$ cat config.mk
export PLATFORM = asap7
export DESIGN_NAME = wb_shared_bus
export DESIGN_NICKNAME = d
export VERILOG_FILES = /design/src/rtl/wb_shared_bus.sv
export SDC_FILE = /design/constraint.sdc
export NUM_CORES = 1
export LEC_CHECK = 0
export BUFFER_PORTS_ARGS = -buffer_cell BUFx4_ASAP7_75t_R
export CAP_MARGIN = 5
export CORE_AREA = 1 1 17.9 18.1
export CORNER = TC
export DETAILED_ROUTE_END_ITERATION = 10
export DIE_AREA = 0 0 18.9 19.1
export PLACE_DENSITY_LB_ADDON = 0.2
export SLEW_MARGIN = 20
export SYNTH_ARGS = -nofsm -noshare
export SYNTH_HDL_FRONTEND = slang
export SYNTH_SLANG_ARGS = --single-unit
$ cat constraint.sdc
# times in ps, capacitances in fF
create_clock -name clk -period 600 [get_ports clk]
set_input_delay 120 -clock clk [delete_from_list [all_inputs] [get_ports clk]]
set_output_delay 120 -clock clk [all_outputs]
set_load 1 [all_outputs]
$ cat src/rtl/wb_shared_bus.sv
// Wishbone shared-bus interconnect: N masters, M address-decoded slaves, round-robin arbitration.
// Optional stalled-slave watchdog is built when WB_SHARED_BUS_TIMEOUT_EN is defined.
module wb_shared_bus #(
  parameter int unsigned N_MASTERS = 2,
  parameter int unsigned N_SLAVES  = 8,
  parameter int unsigned ADR_W     = 32,
  parameter int unsigned DAT_W     = 32,
  parameter logic [N_SLAVES*ADR_W-1:0] SLAVE_BASE = '0,
  parameter logic [N_SLAVES*ADR_W-1:0] SLAVE_MASK = '0,
  parameter int unsigned TIMEOUT   = 255
) (
  input  logic                           clk,
  input  logic                           rst_n,
  input  logic [N_MASTERS*ADR_W-1:0]     m_adr_i,
  input  logic [N_MASTERS*DAT_W-1:0]     m_dat_i,
  input  logic [N_MASTERS*DAT_W/8-1:0]   m_sel_i,
  input  logic [N_MASTERS-1:0]           m_we_i,
  input  logic [N_MASTERS-1:0]           m_cyc_i,
  input  logic [N_MASTERS-1:0]           m_stb_i,
  output logic [DAT_W-1:0]               m_dat_o,
  output logic [N_MASTERS-1:0]           m_ack_o,
  output logic [N_MASTERS-1:0]           m_err_o,
  output logic [N_MASTERS-1:0]           m_rty_o,
  output logic [ADR_W-1:0]               s_adr_o,
  output logic [DAT_W-1:0]               s_dat_o,
  output logic [DAT_W/8-1:0]             s_sel_o,
  output logic                           s_we_o,
  output logic [N_SLAVES-1:0]            s_cyc_o,
  output logic [N_SLAVES-1:0]            s_stb_o,
  input  logic [N_SLAVES*DAT_W-1:0]      s_dat_i,
  input  logic [N_SLAVES-1:0]            s_ack_i,
  input  logic [N_SLAVES-1:0]            s_err_i,
  input  logic [N_SLAVES-1:0]            s_rty_i
);

  localparam int unsigned MW    = (N_MASTERS > 1) ? $clog2(N_MASTERS) : 1;
  localparam int unsigned SW    = (N_SLAVES > 1) ? $clog2(N_SLAVES) : 1;
  localparam int unsigned SEL_W = DAT_W / 8;

  typedef enum logic {IDLE, OWNED} state_t;

  state_t                 state, state_nxt;
  logic [N_MASTERS-1:0]   grant, grant_nxt;
  logic [MW-1:0]          owner, last_owner, req_idx, cand_idx;
  logic                   req_found;
  int unsigned            cand;
  logic                   owned, cyc_own, stb_own;
  logic                   hit_any;
  logic [SW-1:0]          hit_idx;
  logic [N_SLAVES-1:0]    hit_vec;
  logic                   slv_ack, slv_err, slv_rty;
  logic                   err_pend, err_out, miss, miss_new, miss_done;
  logic [ADR_W-1:0]       miss_adr;
  logic                   tmo;

  always_comb begin
    owner = '0;
    for (int unsigned i = 0; i < N_MASTERS; i++)
      if (grant[i]) owner = MW'(i);
  end

  assign owned   = (state == OWNED);
  assign cyc_own = owned & m_cyc_i[owner];
  assign stb_own = owned & m_stb_i[owner];

  // Round-robin: scan upward starting just after the last master to release the bus.
  always_comb begin
    req_found = 1'b0;
    req_idx   = '0;
    cand      = 0;
    cand_idx  = '0;
    for (int unsigned i = 1; i <= N_MASTERS; i++) begin
      cand     = (32'(last_owner) + i) % N_MASTERS;
      cand_idx = MW'(cand);
      if (!req_found && m_cyc_i[cand_idx]) begin
        req_found = 1'b1;
        req_idx   = cand_idx;
      end
    end
  end

  always_ff @(posedge clk or negedge rst_n) begin
    if (!rst_n) state <= IDLE;
    else        state <= state_nxt;
  end

  always_comb begin
    state_nxt = state;
    grant_nxt = grant;
    case (state)
      IDLE: begin
        grant_nxt = '0;
        if (req_found) begin
          state_nxt          = OWNED;
          grant_nxt[req_idx] = 1'b1;
        end
      end
      OWNED: begin
        if (!m_cyc_i[owner]) begin
          state_nxt = IDLE;
          grant_nxt = '0;
        end
      end
      default: begin
        state_nxt = IDLE;
        grant_nxt = '0;
      end
    endcase
  end

  always_comb begin
    s_adr_o = '0;
    s_dat_o = '0;
    s_sel_o = '0;
    s_we_o  = 1'b0;
    if (owned) begin
      s_adr_o = m_adr_i[owner*ADR_W +: ADR_W];
      s_dat_o = m_dat_i[owner*DAT_W +: DAT_W];
      s_sel_o = m_sel_i[owner*SEL_W +: SEL_W];
      s_we_o  = m_we_i[owner];
    end
  end

  // Lowest-index matching slave wins when windows overlap.
  always_comb begin
    hit_any = 1'b0;
    hit_idx = '0;
    hit_vec = '0;
    for (int unsigned k = 0; k < N_SLAVES; k++) begin
      if (!hit_any && ((s_adr_o & SLAVE_MASK[k*ADR_W +: ADR_W]) ==
                       (SLAVE_BASE[k*ADR_W +: ADR_W] & SLAVE_MASK[k*ADR_W +: ADR_W]))) begin
        hit_any    = 1'b1;
        hit_idx    = SW'(k);
        hit_vec[k] = 1'b1;
      end
    end
  end

  assign err_out = err_pend & cyc_own;

  always_comb begin
    s_cyc_o = '0;
    s_stb_o = '0;
    m_dat_o = '0;
    m_ack_o = '0;
    m_err_o = '0;
    m_rty_o = '0;
    slv_ack = 1'b0;
    slv_err = 1'b0;
    slv_rty = 1'b0;
    if (cyc_own) begin
      s_cyc_o = hit_vec;
      if (stb_own && !tmo) s_stb_o = hit_vec;
      if (hit_any) begin
        slv_ack = s_ack_i[hit_idx];
        slv_err = s_err_i[hit_idx];
        slv_rty = s_rty_i[hit_idx];
        m_dat_o = s_dat_i[hit_idx*DAT_W +: DAT_W];
      end
    end
    if (slv_ack)                   m_ack_o = grant;
    if (slv_err || err_out || tmo) m_err_o = grant;
    if (slv_rty)                   m_rty_o = grant;
  end

  // A miss reports once; it re-arms when stb drops, the address hits, or a new address misses.
  assign miss     = cyc_own & stb_own & ~hit_any;
  assign miss_new = miss & ~(miss_done & (s_adr_o == miss_adr));

  always_ff @(posedge clk or negedge rst_n) begin
    if (!rst_n) begin
      grant      <= '0;
      last_owner <= MW'(N_MASTERS - 1);
      err_pend   <= 1'b0;
      miss_done  <= 1'b0;
      miss_adr   <= '0;
    end else begin
      grant    <= grant_nxt;
      err_pend <= miss_new;
      if (owned && !m_cyc_i[owner]) last_owner <= owner;
      if (!miss) begin
        miss_done <= 1'b0;
      end else if (miss_new) begin
        miss_done <= 1'b1;
        miss_adr  <= s_adr_o;
      end
    end
  end

`ifdef WB_SHARED_BUS_TIMEOUT_EN
  logic [15:0] tmo_cnt;
  logic        any_rsp;

  assign any_rsp = slv_ack | slv_err | slv_rty | err_out;
  assign tmo     = cyc_own & stb_own & (tmo_cnt == 16'(TIMEOUT));

  always_ff @(posedge clk or negedge rst_n) begin
    if (!rst_n)                                tmo_cnt <= '0;
    else if (!(cyc_own && stb_own) || any_rsp || tmo) tmo_cnt <= '0;
    else                                       tmo_cnt <= tmo_cnt + 16'd1;
  end
`else
  logic unused_timeout;
  assign tmo            = 1'b0;
  assign unused_timeout = |16'(TIMEOUT);
`endif

endmodule

# == After elaboration in Yosys (flattened, before gate mapping) ==
# Index checks and enable logic that the tools add are counted.
# totals
register_bits,4
latch_bits,0
mem_bits_rw,0
mem_bits_ro,0
input_bits,424
mem_count,0
# op_classes
n_addsub,2
multipliers,0
n_div,0
magnitude_cmp,5
n_eq_ne,1
shift,3
mux,37
bitwise,3
n_reduce_logical,5
# op_table
op,count
$shiftx A64 B7 Y32,2
$mux W32,3
$mux W1,24
$mux W2,5
$lt A1 B2 Y1 const B,4
$mux W8,1
$shiftx A8 B4 Y4,1
$mux W4,1
$pmux W2 S2,1
$logic_and A1 B1 Y1,3
$add A1 B1 Y1 const B,2
$and A1 B1 Y1,2
$logic_not A1 Y1,2
$ne A2 B2 Y1 const B,1
$pmux W1 S2,1
$demux W1 S1,1
$ge A1 B1 Y1 const B,1
$not A1 Y1,1

# == Logic depth before layout (Yosys ltp) ==
# logic_depth
ltp_word,13
mapped_depth,7
depth_no_buf,3

# == Worst setup path before layout ==
# No wires, ideal clock.
# synth_path
path_kind,input to output
startpoint,input m_cyc_i[0]
endpoint,output s_cyc_o[0]
arrival_time_ps,240.2
required_time_ps,480.0
setup_slack_ps,239.8
cell_stages,6
path_buffers,3
path_cell_list,AND2x2 > AO21x1 > BUFx6f > BUFx12f > AND2x2 > BUFx2
# synth_via
elab_chain_cells,4
# synth_lines
element,line,text
"start, declared",18,"input logic [N_MASTERS-1:0] m_cyc_i,"
$mux W1 (implied by the code) (2 in a row),63,assign cyc_own = owned & m_cyc_i[owner];
$and A1 B1 Y1,63,
via cyc_own,47,"logic owned, cyc_own, stb_own;"
$mux W1,151,if (cyc_own) begin
"end, declared",28,"output logic [N_SLAVES-1:0] s_cyc_o,"
# The timed path passes the listed nets, and every way through them passes these cells. The select of a mux whose other input is x is not followed.

# == Worst setup path after layout ==
# layout_path
startpoint,register grant[1]
endpoint,output m_dat_o[2]
# layout_via
elab_chain_cells,5
# layout_lines
element,line,text
"start, declared",43,"logic [N_MASTERS-1:0] grant, grant_nxt;"
"start signal, assigned",178,grant <= grant_nxt;
$mux W1,59,if (grant[i]) owner = MW'(i);
$mux W1 (implied by the code) (2 in a row),63,
$and A1 B1 Y1,63,
$mux W32,151,
"end, declared",20,"output logic [DAT_W-1:0] m_dat_o,"
# No other way between the ends. The select of a mux whose other input is x is not followed.

==> impl_metrics.json <==
{
  "status": "finished clean",
  "min_path_type": "primary input to asynchronous set/reset pin",
  "cp_max_fo": 73,
  "ys_types": 19,
  "cts_buffer_depth": 2,
  "initial_core_util_pct": 10.30,
  "maxCapViolCount": 0,
  "routedWlPerCell_um": 2.141,
  "arrival_ps": 340,
  "post-cts-setup-buffers": 0,
  "grt_pass1_wl_um": 2216,
  "synth_comb_area_leader": "simple AND/OR/NAND/NOR gates",
  "slew_headroom_pct": 64.99,
  "ir_drop_v": 0.0006865,
  "synth_top_cell_area_share_pct": 42.69,
  "antenna_left": 0,
  "ys_seq_area_share_pct": 5.138,
  "wirelength_um": 1518,
  "cts.reportedPaths.clkPinSlew_ps": 10,
  "skew_ps": 0.8790,
  "fin_crit_sh_pct": 76.72,
  "yosys.area_share.xor_xnor_pct": 0,
  "first_global_vias": 3713,
  "synthCells": 317,
  "ys_ff_latch": 4,
  "io_pins": 547,
  "cts_tree": "built",
  "yosysTopAreaCell": "AND2x2",
  "cp-start-kind": "register",
  "vias": 3695,
  "syn_area_um2": 29.51,
  "insertion_delay_ps": 44,
  "final_layout_size_suffix_gt1_share_pct": 81.30,
  "worstSetupPathType": "register to output pin",
  "drt_iter0_markers": 21,
  "rows": 63,
  "max_freq_mhz": 2172,
  "power_mw": 0.1798,
  "h-tree-depth": 1,
  "rsz0062_at_grt": "no",
  "antenna_cells": 0,
  "worst_slew_pin_slew_ps": 112.0,
  "die_area_um2": 361.0,
  "post_cts_resized": 0,
  "drcViolationCount": 0,
  "leakagePower_nw": 62.27,
  "synth.area.top_cells": "AND2x2 (43%), AO21x1 (21%), AND3x2 (10%)",
  "grt_overflow": 0,
  "synth_fa_ha_area_share_pct": 0,
  "worstSetupEndpointType": "output pin",
  "finalSetupTns_ps": 0,
  "clock-sinks": 4,
  "grt.total_usage_pct": 4.980,
  "setup_viol": 0,
  "port_buffers": 287,
  "clockRootBuffer": "BUFx4",
  "place_congestion": 0.5581,
  "synth-compound-area-share_pct": 23.22,
  "hold_viol": 0,
  "final_max_slew_viol_count": 0,
  "die_h_um": 19.10,
  "syn_avg_cell_area_um2": 0.09309,
  "cts_hold_buffers": 0,
  "layout.nets": 1009,
  "final_common_cell": "BUFx4",
  "critPathRequiredTime_ps": 480,
  "viasPerCell": 5.212,
  "numCtsBuffers": 3,
  "hpwl_um": 1272,
  "grt_max_degree": 74,
  "synth_warnings": 1,
  "final_cell_mix": "BUFx4 (290), AND2x2 (144), AO21x1 (71)",
  "powerDensity_nw_per_um2": 3000,
  "dr.pass1.iters": 4,
  "core_um2": 286.6,
  "yosys.area_share.simple_pct": 56.57,
  "dieWidth_um": 18.90,
  "postLayoutCoreUtil_pct": 20.91,
  "area_delta_synth_final_pct": 103.1,
  "min_period_ps": 460.3
}
[synth_stat cells]
cell         instances
AO21x1              71
AOI21x1              1
DFFASRHQNx1          4
NAND2x1              1
TIELOx1              1
BUFx6f               1
BUFx2               39
INVx1                2
AO32x1               1
AND3x1               9
INVx8                1
BUFx12f              4
OR3x1                2
BUFx3                1
AND2x2             144
AND3x2              29
TIEHIx1              1
OA21x2               4
NOR2x1               1
[layer usage]
layer | track usage (%) | wire length (um) | vias up
M1 | - | - | 1534
M2 | 10.31 | 572 | 1656
M3 | 7.283 | 502 | 383
M4 | 5.257 | 313 | 122
M5 | 2.205 | 130 | 0
M6 | 0 | 0 | 0
M7 | 0 | 0 | -
[cells by family (layout without fill, tap and decap cells)]
family / count (synthesis) / after routing
buffers and inverters: 48 / 298
AO/OA/AOI/OAI: 77 / 77
AND/OR/NAND/NOR: 186 / 186
other: 2 / 18
flip-flops: 4 / 4
[worst max-delay path, cell delays in order, from the launching register on]
cell         delay, ps
DFFASRHQNx1         82
BUFx6f              54
AND2x2              38
AO21x1              24
BUFx3               32
AND3x2              29
BUFx4               26
[worst paths after layout]
kind	start	to	slack (ps)	depth (start not counted)
min in group clk	last_owner	last_owner	82	2
min	rst_n	owned	73	1
max reg2reg	grant[1]	grant[0]	321	5
max	grant[1]	m_dat_o[2]	140	6
min reg2reg	last_owner	last_owner	82	2
max in group asynchronous	rst_n	last_owner	507	1
[flip-flops by register name (all words and copies together) (netlist names)]
| register | cells |
|---|---|
| owned | 1 |
| grant | 2 |
| last_owner | 1 |
[per-stage QoR]
stage	setup slack [ps]	area, um^2	cells	hold slack [ps]
finish	139.7	59.92	709	72.83
global route	126.2	59.92	709	72.10
CTS	137.5	59.92	709	72.08
detailed placement	185.6	59.62	706	81.35
global placement	185.2	59.62	706	82.30
floorplan	239.8	30.21	333	77.30
[where the power goes]
group	leakage, nW	switching, mW	internal (mW)
Sequential	0.656	0.00140	0.00710
Combinational	61.3	0.0529	0.106
Clock	0.358	0.00302	0.00886
Total	62.3	0.0574	0.122
[final cells by class]
class                   instances  area, um^2
well taps                     126       3.674
multi-input cells             263       23.55
tie cells                      18      0.7873
flip-flops and latches          4       1.516
inverters                       3      0.2479
clock buffers                   3      0.3062
fillers                      1270       226.7
repair buffers                292       29.85
(Power assumes the default switching activity.)
